$ cat config.mk
export PLATFORM = asap7
export DESIGN_NAME = ir_nec_frame_decoder
export DESIGN_NICKNAME = d
export VERILOG_FILES = /design/src/rtl/ir_nec_frame_decoder_pkg.sv /design/src/rtl/ir_rxd_edge_sync.sv /design/src/rtl/ir_nec_frame_decoder.sv
export SDC_FILE = /design/constraint.sdc
export NUM_CORES = 1
export LEC_CHECK = 0
export BUFFER_PORTS_ARGS = -buffer_cell BUFx2_ASAP7_75t_R
export CAP_MARGIN = 20
export CORE_ASPECT_RATIO = 0.75
export CORE_MARGIN = 1
export CORE_UTILIZATION = 46
export CORNER = TC
export CTS_CLUSTER_SIZE = 16
export DETAILED_ROUTE_END_ITERATION = 7
export PLACE_DENSITY_LB_ADDON = 0.08
export SYNTH_ARGS = -nofsm -noshare
export SYNTH_HDL_FRONTEND = slang
export SYNTH_SLANG_ARGS = --single-unit
$ cat constraint.sdc
# times in ps, capacitances in fF
create_clock -name CLOCK_50 -period 603 [get_ports CLOCK_50]
set_clock_uncertainty 5 [all_clocks]
set_input_delay 90.45 -clock CLOCK_50 [delete_from_list [all_inputs] [get_ports CLOCK_50]]
set_output_delay 90.45 -clock CLOCK_50 [all_outputs]
set_load 2 [all_outputs]
$ cat src/rtl/ir_nec_frame_decoder_pkg.sv
// Shared NEC frame-decoder definitions: cycle constants at 50 MHz, FSM
// encoding, byte lanes of the 32-bit frame and the inverse-byte check.
package ir_nec_frame_decoder_pkg;

  localparam int unsigned MARK_MAX_DEF   = 32'd50000;
  localparam int unsigned BIT_THRESH_DEF = 32'd56250;
  localparam int unsigned SPACE_TO_DEF   = 32'd125000;

  typedef enum logic [2:0] {
    ST_IDLE       = 3'd0,
    ST_WAIT_FIRST = 3'd1,
    ST_MARK       = 3'd2,
    ST_SPACE      = 3'd3,
    ST_CHECK      = 3'd4
  } nec_state_e;

  localparam int ADDR_LSB     = 32'd0;
  localparam int ADDR_INV_LSB = 32'd8;
  localparam int CMD_LSB      = 32'd16;
  localparam int CMD_INV_LSB  = 32'd24;

  function automatic logic nec_frame_ok(input logic [31:0] frame);
    return (frame[ADDR_INV_LSB +: 8] == ~frame[ADDR_LSB +: 8]) &&
           (frame[CMD_INV_LSB +: 8]  == ~frame[CMD_LSB +: 8]);
  endfunction

endpackage

$ cat src/rtl/ir_rxd_edge_sync.sv
// Brings the asynchronous IR receiver line into the clock domain and flags
// its rising and falling edges; all flops idle high like the line.
module ir_rxd_edge_sync (
  input  logic clk,
  input  logic rst,
  input  logic rxd,
  output logic rise,
  output logic fall
);

  logic s1_r;
  logic s2_r;
  logic s3_r;

  // two-flop synchronizer followed by a delay flop for edge detection
  always_ff @(posedge clk) begin
    if (rst) begin
      s1_r <= 1'b1;
      s2_r <= 1'b1;
      s3_r <= 1'b1;
    end else begin
      s1_r <= rxd;
      s2_r <= s1_r;
      s3_r <= s2_r;
    end
  end

  assign fall = s3_r & ~s2_r;
  assign rise = ~s3_r & s2_r;

endmodule

$ cat src/rtl/ir_nec_frame_decoder.sv
// NEC data-field decoder: after a leader, times mark/space of 32 bits,
// assembles them LSB-first and validates the inverted address/command bytes.
module ir_nec_frame_decoder
  import ir_nec_frame_decoder_pkg::*;
#(
  parameter int unsigned MARK_MAX   = MARK_MAX_DEF,
  parameter int unsigned BIT_THRESH = BIT_THRESH_DEF,
  parameter int unsigned SPACE_TO   = SPACE_TO_DEF
) (
  input  logic        CLOCK_50,
  input  logic        rst,
  input  logic        IRDA_RXD,
  input  logic        ldr_I,
  output logic [7:0]  addr_O,
  output logic [7:0]  cmd_O,
  output logic [31:0] data_O,
  output logic        data_valid_O,
  output logic        frame_err_O,
  output logic        busy_O
);

  logic        rise_s;
  logic        fall_s;
  logic        ldr_r;
  logic        ldr_rise_s;
  logic        bit_s;
  logic [31:0] sr_next_s;
  nec_state_e  state_r;
  logic [16:0] cnt_r;
  logic [4:0]  bit_cnt_r;
  logic [31:0] sr_r;
  logic [7:0]  addr_r;
  logic [7:0]  cmd_r;
  logic [31:0] data_r;
  logic        valid_r;
  logic        err_r;
  logic        busy_r;

  ir_rxd_edge_sync u_edge_sync (
    .clk  (CLOCK_50),
    .rst  (rst),
    .rxd  (IRDA_RXD),
    .rise (rise_s),
    .fall (fall_s)
  );

  assign ldr_rise_s = ldr_I & ~ldr_r;
  assign bit_s      = (cnt_r >= 17'(BIT_THRESH));
  assign sr_next_s  = {bit_s, sr_r[31:1]};

  // frame FSM with its counters, shift register and registered outputs
  always_ff @(posedge CLOCK_50) begin
    if (rst) begin
      state_r   <= ST_IDLE;
      ldr_r     <= 1'b0;
      cnt_r     <= 17'd0;
      bit_cnt_r <= 5'd0;
      sr_r      <= 32'd0;
      addr_r    <= 8'd0;
      cmd_r     <= 8'd0;
      data_r    <= 32'd0;
      valid_r   <= 1'b0;
      err_r     <= 1'b0;
      busy_r    <= 1'b0;
    end else begin
      ldr_r   <= ldr_I;
      valid_r <= 1'b0;
      err_r   <= 1'b0;
      case (state_r)
        ST_IDLE: begin
          if (ldr_rise_s) begin
            cnt_r     <= 17'd0;
            bit_cnt_r <= 5'd0;
            sr_r      <= 32'd0;
            busy_r    <= 1'b1;
            state_r   <= ST_WAIT_FIRST;
          end
        end
        ST_WAIT_FIRST: begin
          if (fall_s) begin
            cnt_r   <= 17'd0;
            state_r <= ST_MARK;
          end else if (cnt_r == 17'(SPACE_TO)) begin
            err_r   <= 1'b1;
            busy_r  <= 1'b0;
            state_r <= ST_IDLE;
          end else begin
            cnt_r <= cnt_r + 17'd1;
          end
        end
        ST_MARK: begin
          if (rise_s) begin
            cnt_r   <= 17'd0;
            state_r <= ST_SPACE;
          end else if (cnt_r == 17'(MARK_MAX)) begin
            err_r   <= 1'b1;
            busy_r  <= 1'b0;
            state_r <= ST_IDLE;
          end else begin
            cnt_r <= cnt_r + 17'd1;
          end
        end
        ST_SPACE: begin
          if (cnt_r == 17'(SPACE_TO)) begin
            err_r   <= 1'b1;
            busy_r  <= 1'b0;
            state_r <= ST_IDLE;
          end else if (fall_s) begin
            sr_r      <= sr_next_s;
            bit_cnt_r <= bit_cnt_r + 5'd1;
            // the 32nd falling edge is the stop burst, not another data mark
            if (bit_cnt_r == 5'd31) begin
              state_r <= ST_CHECK;
            end else begin
              cnt_r   <= 17'd0;
              state_r <= ST_MARK;
            end
          end else begin
            cnt_r <= cnt_r + 17'd1;
          end
        end
        ST_CHECK: begin
          if (nec_frame_ok(sr_r)) begin
            data_r  <= sr_r;
            addr_r  <= sr_r[ADDR_LSB +: 8];
            cmd_r   <= sr_r[CMD_LSB +: 8];
            valid_r <= 1'b1;
          end else begin
            err_r <= 1'b1;
          end
          busy_r  <= 1'b0;
          state_r <= ST_IDLE;
        end
        default: begin
          busy_r  <= 1'b0;
          state_r <= ST_IDLE;
        end
      endcase
    end
  end

  assign addr_O       = addr_r;
  assign cmd_O        = cmd_r;
  assign data_O       = data_r;
  assign data_valid_O = valid_r;
  assign frame_err_O  = err_r;
  assign busy_O       = busy_r;

endmodule

[Yosys cells after proc, flatten, opt, wreduce, memory -nomap -nowiden]
Cells that the tools add are included.
Storage, ports and cells
  register bits after elaboration: 112
  latch bits: 0
  memory bits (writable): 0
  memory bits (read-only): 0
  input bits: 4
  output and inout bits: 51
  word-level logic and storage cells: 96
  memories: 0
Operators by class
  add/subtract/negate cells: 2
  $mul: 0
  div/mod/pow operators: 0
  order comparisons: 1
  equal/unequal tests: 21
  shifts and indexed selects: 0
  muxes and demuxes: 39
  bitwise gates (word level): 9
  reduce and logical (&&, ||, !) cells: 10
Operator list (count)
  2-to-1 mux 17 bit: 8
  2-to-1 mux 32 bit: 3
  case mux 17 bit (4 select lines): 1
  case mux 32 bit (2 select lines): 1
  2-to-1 mux 3 bit: 8
  != test 3 bit, second input constant: 6
  adder 17 x 1 -> 17 bit, second input constant: 1
  equality test 17 x 16 -> 1 bit, second input constant: 1
  equality test 17 bit, second input constant: 1
  >= comparator 17 x 16 -> 1 bit, second input constant: 1
  equality test 8 bit: 2
  inverter 8 bit: 2
  2-to-1 mux 5 bit: 3
  != test 2 bit, second input constant: 6
  case mux 3 bit (4 select lines): 1
  AND reduction 4 bit: 3
  2-to-1 mux 1 bit: 11
  case mux 5 bit (2 select lines): 1
  case mux 1 bit (4 select lines): 2
  equality test 3 x 2 -> 1 bit, second input constant: 2
  AND reduction 6 bit: 1
  adder 5 x 1 -> 5 bit, second input constant: 1
  equality test 5 bit, second input constant: 1
  inverter 1 bit: 4
  other kinds (9): 11

[Longest topological paths before layout]
Gate-level depths: netlist (run 1).
  word-level depth: 5
  depth in mapped cells: 9
  gate-level depth less buffers: 6

[By module]
A second synthesis (run 1) with hierarchy kept.
Unflattened totals
  cells, all modules: 518
  area total of the unflattened synthesis: 67.564 um^2
By module, submodules not included
  ir_nec_frame_decoder: instances 1, cells an instance 508, area each 65.960 um^2, seq. area each 27.119 um^2
  ir_rxd_edge_sync: instances 1, cells an instance 10, area each 1.604 um^2, seq. area each 0.875 um^2

[Worst setup path after synthesis (run 1)]
No wires, ideal clock.
  kind: register to register
  start point: register cnt_r[10]
  end point: register cnt_r[3]
  arrival: 312.8 ps
  data required time: 577.6 ps
  setup slack: 264.7 ps
  cell stages (with the launch flop): 8
  period minus slack after synthesis: 338.3 ps
  path through: DFFHQNx1 > AND4x1 > AND5x2 > AND5x2 > AO211x2 > BUFx3 > AO21x1 > AO32x1
Between the ends
  cells in the longest elaborated chain, start to end: 3
  elaborated cells between the ends (all ways): 6
Ends and longest elaborated chain
  from (decl): line ir_nec_frame_decoder.sv:29  | logic [16:0] cnt_r;
  from (signal assigned): line ir_nec_frame_decoder.sv:88  | cnt_r <= cnt_r + 17'd1;
  from (signal assigned): line ir_nec_frame_decoder.sv:100  | cnt_r <= cnt_r + 17'd1;
  from (signal assigned): line ir_nec_frame_decoder.sv:119  | cnt_r <= cnt_r + 17'd1;
  equality test 17 bit or equality test 17 x 16 -> 1 bit (tied branches): line ir_nec_frame_decoder.sv:83, ir_nec_frame_decoder.sv:104, ir_nec_frame_decoder.sv:95
  != test 3 bit (no line) or != test 2 bit (tied branches)
  AND reduction 6 bit (no line) *
Every way passes the cells marked *; elsewhere a longest branch is shown, timed or not.
A chain may end at the register's enable or synchronous reset.

[Worst setup path after layout (run 1)]
  start point: register state_r[2]
  end point: register sr_r[31]
Between the ends
  cells in the longest elaborated chain, start to end: 3
  elaborated cells between the ends (all ways): 8
Ends and longest elaborated chain
  from (decl): line ir_nec_frame_decoder.sv:28  | nec_state_e state_r;
  from (signal assigned): line ir_nec_frame_decoder.sv:54  | state_r <= ST_IDLE;
  from (signal assigned): line ir_nec_frame_decoder.sv:76  | state_r <= ST_WAIT_FIRST;
  from (signal assigned): line ir_nec_frame_decoder.sv:82  | state_r <= ST_MARK;
  equality test 3 x 2 -> 1 bit or logical NOT 3 bit (tied branches): line ir_nec_frame_decoder.sv:69  | case (state_r)
  != test 2 bit (no line) or nonzero test 2 bit (tied branches)
  AND reduction 4 bit (no line)
  to (signal assigned): line ir_nec_frame_decoder.sv:109  | sr_r <= sr_next_s;
  to (decl): line ir_nec_frame_decoder.sv:31  | logic [31:0] sr_r;
Parallel ways exist; a longest one is shown, timed or not.

==> results.md, run 1 <==
* Storage element area at 27.99 um2
* Max-cap check violation count at 0
* Ratio of total power to cell area at 6470 nW/um2
* Worst Max-Slew Pin Slew at 238.8 ps
* Initial cell density of the core at 47.27%
* Kind of capture point of the worst setup path: flip-flop
* Static power due to leakage at 70.95 nW
* Io pins at 55
* Routability congestion estimate from global placement at 0.5296
* Largest area contributor in the synthesized netlist: DFFHQNx1
* Maximum net fanout on the critical path at 22
* Proportion of layout cells with a drive suffix above 1 at 24.45%
* Vias per cell at 7.471
* Clock root buffer: BUFx4
* Placed wire-length estimate at 926.5 um
* TritonCTS Buffers at 9
* Start-to-end type of the worst setup path: flip-flop to flip-flop
* CTS tree: built
* Proportion of register bits with asynchronous set or reset after synthesis at 0%
* Netlist Area Pre-Place at 71.22 um2
* Critical path launch point type: flip-flop
* DRC viols at 0
* Peak supply drop at 0.002257 V
* Maximum number of pins on one net before global-route repair at 47
* Total of warnings raised by yosys at 1
* Congestion Overflow GR at 0
* Clock latency on the worst-skew pair at 68 ps
* Setup repair after global routing missed its margin: no
* Top cells by count, synth: 96 x DFFHQNx1, 78 x INVx1, 54 x AO21x1, 54 x AOI21x1, 53 x OR3x1
* Total global routing track utilization at 8.092%
* Total via count after detailed routing at 5013
* Predominant post-synthesis flop cell: DFFHQNx1
* Cell with the most instances after synthesis: DFFHQNx1
* Placed standard-cell area at 73.98 um2
* Total M4 wirelength after detailed routing at 121 um
* Ranking of synthesized cells by area: DFFHQNx1 39%, AOI21x1 8.8%, AO21x1 6.6%, OR3x1 6.5%, NAND2x1 5.3%
* Final-report setup violation count at 0
* Instance count of the mapped netlist at 570
* Post-CTS clock slew at the launch and capture registers of the worst setup and hold paths at 28 ps
* Relative slew margins at 25.37%
* Type of the most critical hold path: input port to flip-flop
* Total number of nets in the final design at 592
* Count of final hold-check violations at 0
* Number of filler instances in the final layout at 777
* Post-synthesis sequential area ratio at 39.30%
* Quantity of gates resized following cts at 0
* Cell Rows at 39
* Avg Synthesized Cell Area at 0.1250 um2
* Area of the core at 150.7 um2
* Total wire length after detailed routing at 1383 um
* Layout overhead on the synthesized area at 7.063%
* Result of the run: finished, final reports clean
* Antenna Nets Post-Route at 0
* Average wire per cell in the routed design at 2.061 um
* Routed length on M3 at 574 um
* Area occupied by multi-input gates at 35.75 um2
* Die H at 12.78 um
* Flop-to-flop setup slack at 198 ps
* Total iterations of the first detailed-routing run at 4
* Global-route wire length before repair at 2191 um
* Final min period at 405.3 ps
* Post-Layout Inst Area at 76.25 um2
* Flip-flop and latch count after synthesis at 96
* Number of buffer cells added on primary ports at 54
* Library cells used by synthesis at 30
* Area enclosed by the die boundary at 209.1 um2
* Critical path arrival at 465 ps
* Number of setup buffers added after CTS at 0
* Detailed-routing wirelength on M2 at 668 um
* DR iter-0 viols at 108
* Longest Clk Path Bufs at 2
* Required arrival time at the worst endpoint at 662 ps
* Share of the synthesized area in the top cell type at 39.30%
* CTS hold repair buffers at 0
* Level count of the clock H-tree at 3
* Number of global-route vias before repair at 4434
* Number of sinks handled by clock tree synthesis at 96
* Syn nets at 574
* Setup TNS at 0 ps
* Max-slew violation count at 0
* Peak Freq at 2468 MHz
* N_diodes at 0
* Width of the die at 16.37 um
* Period Utilization, post-route at 67.21%
==> cells in the final DEF, fill, tap and decap left out, types with 3 or more instances in the layout <==
master / netlist / layout
AO21x1: 54 / 54
AND3x1: 11 / 11
OA211x2: 21 / 21
AOI21x1: 54 / 54
OAI21x1: 3 / 3
XNOR2x2: 16 / 16
INVx1: 78 / 78
NAND2x1: 43 / 43
AO32x1: 17 / 17
AND4x1: 6 / 6
DFFHQNx1: 96 / 96
OR3x1: 53 / 53
BUFx3: 4 / 7
BUFx2: 49 / 56
OR4x1: 8 / 8
OR2x2: 11 / 11
OR5x1: 7 / 7
AND2x2: 9 / 9
NOR2x1: 7 / 7
BUFx4: 0 / 9
OA21x2: 7 / 7
AOI211x1: 3 / 3
==> final timing paths <==
kind,to,cells after the start,from
hold / removal,ldr_r,2,ldr_I
hold reg to reg,u_edge_sync.s2_r,1,u_edge_sync.s1_r
setup reg to reg,sr_r[31],7,state_r[2]
setup / recovery,sr_r[31],7,state_r[2]
==> layout make-up <==
class	count	share of cell area, %
clock inverters	3	0.4398
well taps	78	2.983
clock buffers	13	2.543
multi-input cells	342	46.88
inverters	78	4.474
flip-flops and latches	96	36.71
repair buffers	61	5.966
==> power breakdown <==
group / internal [mW] / switching, mW / leakage (nW)
Clock: 0.0666 / 0.0685 / 3.08
Sequential: 0.197 / 0.00907 / 21.0
Combinational: 0.0525 / 0.100 / 46.9
==> metal layers <==
layer / vias up / GRT usage [%] / part of all wire, %
M1: 1970 / - / -
M2: 2743 / 21.85 / 48
M3: 263 / 13.71 / 42
M4: 37 / 3.140 / 8.7
M5: 0 / 1.199 / 1.4
M6: 0 / 0 / 0
M7: - / 0 / 0
==> registers in the layout (all words and copies together), names as in the netlist <==
register / flops
frame_err_O: 1
cmd_O: 7
cnt_r: 17
u_edge_sync.s2_r: 1
addr_O: 7
u_edge_sync.s3_r: 1
ldr_r: 1
data_O: 18
data_valid_O: 1
bit_cnt_r: 5
busy_O: 1
state_r: 3
sr_r: 32
u_edge_sync.s1_r: 1
==> critical path, stage by stage (launching register included) <==
cell,delay (ps)
DFFHQNx1,89
INVx1,38
OR3x1,40
OR4x1,46
NAND2x1,74
BUFx3,57
NAND2x1,12
OA211x2,36
==> logic make-up after synthesis <==
family | Yosys count | share of synthesized area [%]
buffers and inverters | 132 | 10.50
XOR/XNOR | 16 | 3.603
AND/OR/NAND/NOR | 164 | 21.86
AO/OA/AOI/OAI | 162 | 24.73
flip-flops | 96 | 39.30
==> stage by stage <==
step	utilization [%]	power [mW]	cells	hold slack, ps	worst slack (ps)
finish	50.60	0.4934	671	35.27	197.7
CTS	50.60	0.4951	671	32.69	201.2
global route	50.60	0.5089	671	30.62	185.0
detailed placement	49.10	0.3662	655	41.39	203.9
floorplan	-	0.3570	570	40.68	264.7
global placement	49.10	0.3646	655	42.18	211.8
(Power assumes the default switching activity.)
==> run 2, diff against run 1 <==
==> constraint.sdc (replaced) <==
# times in ps, capacitances in fF
create_clock -name CLOCK_50 -period 420 [get_ports CLOCK_50]
set_clock_uncertainty 5 [all_clocks]
set_input_delay 63 -clock CLOCK_50 [delete_from_list [all_inputs] [get_ports CLOCK_50]]
set_output_delay 63 -clock CLOCK_50 [all_outputs]
set_load 2 [all_outputs]
==> run 2 against run 1 <==
Compared with the run above:
- worst setup slack worse by 160 ps
- final area up 0.80%
- largest power group unchanged
- via count down 0.66%
- first-iteration DRC count up 10%
- hold slack worse by 29 ps
- cell count up 0.30%
- highest routed layer unchanged
- wire length up 0.29%
- largest cell class unchanged
- combinational power up 43%
- die area unchanged
- sequential power up 44%
==> results.md, run 2 (same netlist as run 1, synthesis figures left out) <==
* Total power at 712.2 uW (+44%)
* Worst Max-Slew Pin Slew at 234.7 ps (-4.077 ps)
* Congestion Overflow GR at 0 (unchanged)
* Number of flip-flops under the largest register name at 32 (unchanged)
* Most frequent standard cell in the layout excluding fill and tap cells: DFFHQNx1
* Post-CTS clock slew at the launch and capture registers of the worst setup and hold paths at 29 ps (about the same)
* Vias per cell at 7.400 (-0.95%)
* Routability congestion estimate from global placement at 0.5417 (+2.3%)
* Setup TNS at 0 ps (unchanged)
* Setup repair after global routing missed its margin: no
* Level count of the clock H-tree at 3 (unchanged)
* Relative slew margins at 26.64% (+1.3 points)
* Kind of capture point of the worst setup path: flip-flop
* Final-report setup violation count at 0 (unchanged)
* Total wire length after detailed routing at 1387 um (+0.29%)
* DR iter-0 viols at 119 (+10%)
* Type of the most critical hold path: input port to flip-flop
* Area of the core at 150.7 um2 (unchanged)
* Cell Rows at 39 (unchanged)
* TritonCTS Buffers at 9 (unchanged)
* Die H at 12.78 um (unchanged)
* Static power due to leakage at 71.99 nW (+1.5%)
* Placed wire-length estimate at 908.8 um (-1.9%)
* M3 layer usage reported by global route at 13.49% (-0.22 points)
* Maximum number of pins on one net before global-route repair at 52 (+11%)
* Max-cap check violation count at 0 (unchanged)
* Final min period at 383.6 ps (-21.65 ps)
* Reg-to-reg critical path startpoint: cnt_r[10]
* Layout overhead on the synthesized area at 7.923%
* Register ranked first by flip-flop count: sr_r
* Peak supply drop at 0.004448 V (+97%)
* Required arrival time at the worst endpoint at 480 ps (-182 ps)
* Top Usage Layer GRT: M2
* Ratio of total power to cell area at 9266 nW/um2 (+43%)
* N_diodes at 0 (unchanged)
* Proportion of layout cells with a drive suffix above 1 at 24.71% (+0.25 points)
* Initial cell density of the core at 47.27% (unchanged)
* Worst Slack Setup Final at 36.39 ps (-161.3 ps)
* Maximum net fanout on the critical path at 18 (-18%)
* Result of the run: finished, final reports clean
* Number of sinks handled by clock tree synthesis at 96 (unchanged)
* Number of setup buffers added after CTS at 0 (unchanged)
* CTS tree: built
* Width of the die at 16.37 um (unchanged)
* Minimum hold slack at 6.723 ps (-28.55 ps)
* Average wire per cell in the routed design at 2.061 um (about the same)
* Total via count after detailed routing at 4980 (-0.66%)
* Clock latency on the worst-skew pair at 67 ps (about the same)
* CTS hold repair buffers at 0 (unchanged)
* Global-route track usage on M4 at 2.951% (-0.19 points)
* Critical path arrival at 444 ps (-21 ps)
* Total global routing track utilization at 8.124% (+0.032 points)
* DRC viols at 0 (unchanged)
* Total number of nets in the final design at 595 (+0.51%)
* Count of final hold-check violations at 0 (unchanged)
* Total iterations of the first detailed-routing run at 4 (unchanged)
* Area enclosed by the die boundary at 209.1 um2 (unchanged)
* Quantity of gates resized following cts at 0 (unchanged)
* Clock root buffer: BUFx4
* Critical path launch point type: flip-flop
* Worst setup path startpoint: cnt_r[10]
* Number of buffer cells added on primary ports at 54 (unchanged)
* Worst setup timing slack at the placement stage at 47.39 ps (-156.5 ps)
* Start-to-end type of the worst setup path: flip-flop to flip-flop
* Longest Clk Path Bufs at 2 (unchanged)
* Hold path startpoint: ldr_I
* Max-slew violation count at 0 (unchanged)
* Antenna Nets Post-Route at 0 (unchanged)
* Peak Freq at 2607 MHz (+5.6%)
* Period Utilization, post-route at 91.34% (+24 points)
* Most used cells in the layout excluding fill and tap cells: 96 x DFFHQNx1, 78 x INVx1, 54 x AOI21x1, 54 x AO21x1, 54 x BUFx2
* Grt M2 use at 22.29% (+0.44 points)
* Io pins at 55 (unchanged)
* Number of global-route vias before repair at 4346 (-2.0%)
* Global-route wire length before repair at 2200 um (+0.41%)
-- run 2: worst paths after layout --
path | endpoint | depth (start not counted) | slack, ps
setup reg to reg | cnt_r[13] | 6 | 36
hold reg to reg | u_edge_sync.s2_r | 1 | 40
hold / removal | ldr_r | 2 | 7
setup / recovery | cnt_r[13] | 6 | 36
-- run 2: per-stage QoR --
step | util [%] | cells | cell area [um2]
floorplan | - | 570 | 71.22
global placement | 49.35 | 658 | 74.36
detailed placement | 49.35 | 658 | 74.36
CTS | 51.01 | 673 | 76.87
global route | 51.01 | 673 | 76.87
finish | 51.01 | 673 | 76.87
-- run 2: area by class of cell --
| cell class | instances | area [um2] |
|---|---|---|
| Tap cell | 78 | 2.274 |
| Fill cell | 775 | 73.82 |
| Clock buffer | 12 | 1.997 |
| Sequential cell | 96 | 27.99 |
| Clock inverter | 3 | 0.5103 |
| Inverter | 78 | 3.412 |
| Multi-Input combinational cell | 342 | 35.75 |
| Timing Repair Buffer | 64 | 4.928 |
-- run 2: power by group --
group	internal, mW	total, mW	switching [mW]	leakage, nW
Combinational	0.0753	0.219	0.144	47.8
Sequential	0.282	0.296	0.0131	21.0
Clock	0.100	0.198	0.0971	3.19
Total	0.458	0.712	0.254	72.0
-- run 2: routing by layer --
| metal | vias up | wire length [um] | part of all wire (%) |
|---|---|---|---|
| M1 | 1975 | - | - |
| M2 | 2763 | 671 | 48 |
| M3 | 211 | 585 | 42 |
| M4 | 31 | 109 | 7.9 |
| M5 | 0 | 21 | 1.5 |
| M6 | 0 | 0 | 0 |
| M7 | - | 0 | 0 |
-- run 2: worst max-delay path, stage by stage (launching register included) --
cell	delay, ps
DFFHQNx1	78
AND4x1	47
AND5x2	54
AND5x2	45
AO211x2	55
NOR2x2	47
AO32x1	45
==> run 3, diff against run 2 <==
--- a/config.mk
+++ b/config.mk
@@ -5,6 +5,7 @@
 export SDC_FILE = /design/constraint.sdc
 export NUM_CORES = 1
 export LEC_CHECK = 0
+export ABC_AREA = 1
 export BUFFER_PORTS_ARGS = -buffer_cell BUFx2_ASAP7_75t_R
 export CAP_MARGIN = 20
 export CORE_ASPECT_RATIO = 0.75
@@ -13,6 +14,7 @@
 export CORNER = TC
 export CTS_CLUSTER_SIZE = 16
 export DETAILED_ROUTE_END_ITERATION = 7
+export GPL_ROUTABILITY_DRIVEN = 0
 export PLACE_DENSITY_LB_ADDON = 0.08
 export SYNTH_ARGS = -nofsm -noshare
 export SYNTH_HDL_FRONTEND = slang
==> run 3 against run 2 <==
Compared with the run above:
- wire length rose by 25%
- hold slack better by 3.8 ps
- register-to-register slack better by 41 ps
- final area grew 25%
- largest cell class unchanged
- highest routed layer unchanged
- critical endpoint is now sr_r[9]
==> results.md, run 3 <==
* Result of the run: finished, final reports clean
* Required arrival time at the worst endpoint at 466 ps (-14 ps)
* N_diodes at 0 (unchanged)
* Number of global-route vias before repair at 5483 (+26%)
* Total iterations of the first detailed-routing run at 3 (-1)
* Number of setup buffers added after CTS at 0 (unchanged)
* Netlist Area Pre-Place at 91.24 um2 (+28%)
* Total via count after detailed routing at 6049 (+21%)
* Congestion Overflow GR at 0 (unchanged)
* Post-CTS clock slew at the launch and capture registers of the worst setup and hold paths at 28 ps (about the same)
* Max-slew violation count at 0 (unchanged)
* Total of warnings raised by yosys at 1 (unchanged)
* Predominant post-synthesis flop cell: DFFHQNx1
* Antenna Nets Post-Route at 0 (unchanged)
* Largest area contributor in the synthesized netlist: DFFHQNx1
* Cell with the most instances after synthesis: INVx1
* Number of filler instances in the final layout at 1051 (+36%)
* Util after Layout at 49.88% (-1.1 points)
* Proportion of layout cells with a drive suffix above 1 at 17.47% (-7.2 points)
* Global-route wire length before repair at 2814 um (+28%)
* Setup TNS at 0 ps (unchanged)
* Layout overhead on the synthesized area at 5.209%
* Cell count of the worst hold path at 2 (unchanged)
* Endpoint of the worst hold path: u_edge_sync.s1_r
* Combined buffer and inverter count along the critical path at 2 (+2)
* Most used cells in the layout excluding fill and tap cells: 109 x INVx1, 98 x OAI21x1, 98 x AOI21x1, 96 x DFFHQNx1, 56 x NAND3x1
* Area of the core at 192.5 um2 (+28%)
* Flip-flop and latch count after synthesis at 96 (unchanged)
* Max-cap check violation count at 0 (unchanged)
* Cell Rows at 44 (+13%)
* Top cells by count, synth: 110 x INVx1, 98 x AOI21x1, 98 x OAI21x1
* TritonCTS Buffers at 9 (unchanged)
* Setup repair after global routing missed its margin: no
* Largest stage delay, worst path at 69 ps (-9 ps)
* Hold path startpoint: IRDA_RXD
* Peak supply drop at 0.002671 V (-40%)
* CTS tree: built
* Slowest cell on crit path: DFFHQNx1
* Die H at 14.20 um (+11%)
* CTS hold repair buffers at 0 (unchanged)
* Start-to-end type of the worst setup path: flip-flop to flip-flop
* Instance count of the mapped netlist at 732 (+28%)
* Relative slew margins at 28.49% (+1.8 points)
* Library cells used by synthesis at 34 (+13%)
* Placed wire-length estimate at 1246 um (+37%)
* Worst Max-Slew Pin Slew at 228.8 ps (-5.900 ps)
* Level count of the clock H-tree at 3 (unchanged)
* Vias per cell at 7.218 (-2.5%)
* DR iter-0 viols at 143 (+20%)
* Syn nets at 736 (+28%)
* Clock root buffer: BUFx4
* Kind of capture point of the worst setup path: flip-flop
* Flop-to-flop setup slack at 78 ps (+41 ps)
* Placed standard-cell area at 93.82 um2 (+26%)
* Maximum number of pins on one net before global-route repair at 69 (+33%)
* Share of the synthesized area in the top cell type at 30.68% (-8.6 points)
* Peak Freq at 2922 MHz (+12%)
* Number of buffer cells added on primary ports at 54 (unchanged)
* Width of the die at 18.26 um (+12%)
* Register ranked first by flip-flop count: sr_r
* Total power at 506.8 uW (-29%)
* Type of the most critical hold path: input port to flip-flop
* Length in cells of the worst reg-to-reg path at 8 (+2)
* Ratio of total power to cell area at 5280 nW/um2 (-43%)
* Average wire per cell in the routed design at 2.076 um (+0.75%)
* Most frequent standard cell in the layout excluding fill and tap cells: INVx1
* Cells along the critical path: INVx2 > NAND2x2 > NOR2x2 > AND2x4 > OAI21x1 > BUFx6f > OR4x1 > AOI21x1
* Static power due to leakage at 83.22 nW (+16%)
* Reg-to-reg critical path startpoint: state_r[0]
* Longest Clk Path Bufs at 2 (unchanged)
* Storage element area at 27.99 um2 (unchanged)
* Post-synthesis sequential area ratio at 30.68% (-8.6 points)
* Number of flip-flops under the largest register name at 32 (unchanged)
* Avg Synthesized Cell Area at 0.1246 um2 (-0.24%)
* Io pins at 55 (unchanged)
* Final-report setup violation count at 0 (unchanged)
* Family of cells with the greatest summed delay on the critical path: simple AND/OR/NAND/NOR gates
* Total wire length after detailed routing at 1740 um (+25%)
* DRC viols at 0 (unchanged)
* Period Utilization, post-route at 81.49% (-9.8 points)
* Number of sinks handled by clock tree synthesis at 96 (unchanged)
* Maximum net fanout on the critical path at 65 (+47)
* Area occupied by multi-input gates at 53.00 um2 (+48%)
* Final min period at 342.3 ps (-41.34 ps)
* Ranking of synthesized cells by area: DFFHQNx1 31%, AOI21x1 13%, OAI21x1 13%, NAND3x1 9.8%, INVx1 5.3%
* Area enclosed by the die boundary at 259.3 um2 (+24%)
* Count of final hold-check violations at 0 (unchanged)
* Proportion of register bits with asynchronous set or reset after synthesis at 0% (unchanged)
* Capture instance of the worst register-to-register path: sr_r[9]
* Critical path launch point type: flip-flop
* Quantity of gates resized following cts at 0 (unchanged)
* Post-Layout Inst Area at 95.99 um2 (+25%)
* Total number of nets in the final design at 749 (+26%)
* Critical path arrival at 388 ps (-55 ps)
* Clock latency on the worst-skew pair at 67 ps (about the same)
* Minimum hold slack at 10.50 ps (+3.775 ps)
* Initial cell density of the core at 47.41% (+0.14 points)
* Total global routing track utilization at 8.350% (+0.23 points)
run 3: cell count changes in the layout (fill, tap and decap cells not counted), moves of 13 or more:
cell and change:
OAI21x1 +95, NAND3x1 +54, OR3x1 -48, AO21x1 -45
AOI21x1 +44, NOR2x1 +38, INVx1 +31, OR4x1 +24
OA211x2 -21, AO32x1 -17, XOR2x2 +14, XNOR2x2 -13
run 3: layout make-up:
cell class / instances / share of cell area (%)
Tap cell: 88 / 2.673
Sequential cell: 96 / 29.16
Inverter: 117 / 5.468
Clock buffer: 13 / 1.914
Multi-Input combinational cell: 457 / 55.21
Clock inverter: 3 / 0.3493
Timing Repair Buffer: 64 / 5.225
run 3: report_power, final:
part	internal, mW	switching [mW]	total (mW)
Sequential	0.270	0.00162	0.272
Clock	0.0895	0.0980	0.188
Combinational	0.00986	0.0373	0.0472
run 3: worst max path at each step:
| stage | cells past startpoint | end | slack [ps] | start |
|---|---|---|---|---|
| after floorplan | 9 | cnt_r[5] | 116 | state_r[1] |
| after global placement | 8 | frame_err_O | 86 | cnt_r[11] |
| after detailed placement | 8 | frame_err_O | 83 | cnt_r[11] |
| after CTS | 12 | cmd_O[4] | 79 | sr_r[8] |
| after global routing | 8 | sr_r[5] | 63 | state_r[0] |
| final | 8 | sr_r[9] | 78 | state_r[0] |
run 3: kinds of logic after synthesis:
group	synth area share, %
simple gates	27.77
xor+xnor	2.988
buf+inv	11.23
flops	30.68
compound gates	27.33
run 3: worst reg2reg max path, stage by stage (launching register included):
cell      delay [ps]
DFFHQNx1          69
INVx2             20
NAND2x2           16
NOR2x2            34
AND2x4            32
OAI21x1           15
BUFx6f            51
OR4x1             73
AOI21x1           13
run 3: routing by layer:
| metal | part of all wire, % | GRT usage, % | wire (um) | vias up |
|---|---|---|---|---|
| M7 | 0 | 0 | 0 | - |
| M6 | 0 | 0 | 0 | 0 |
| M5 | 1.8 | 1.685 | 32 | 0 |
| M4 | 6.7 | 2.324 | 116 | 44 |
| M3 | 43 | 14.59 | 756 | 243 |
| M2 | 48 | 22.06 | 835 | 3334 |
| M1 | - | - | - | 2428 |
run 3: stage by stage:
step                      worst slack (ps)  cells
final                                77.73    838
after CTS                            79.30    838
after global routing                 63.23    838
after detailed placement             83.43    822
after floorplan                      116.2    732
after global placement               86.04    822
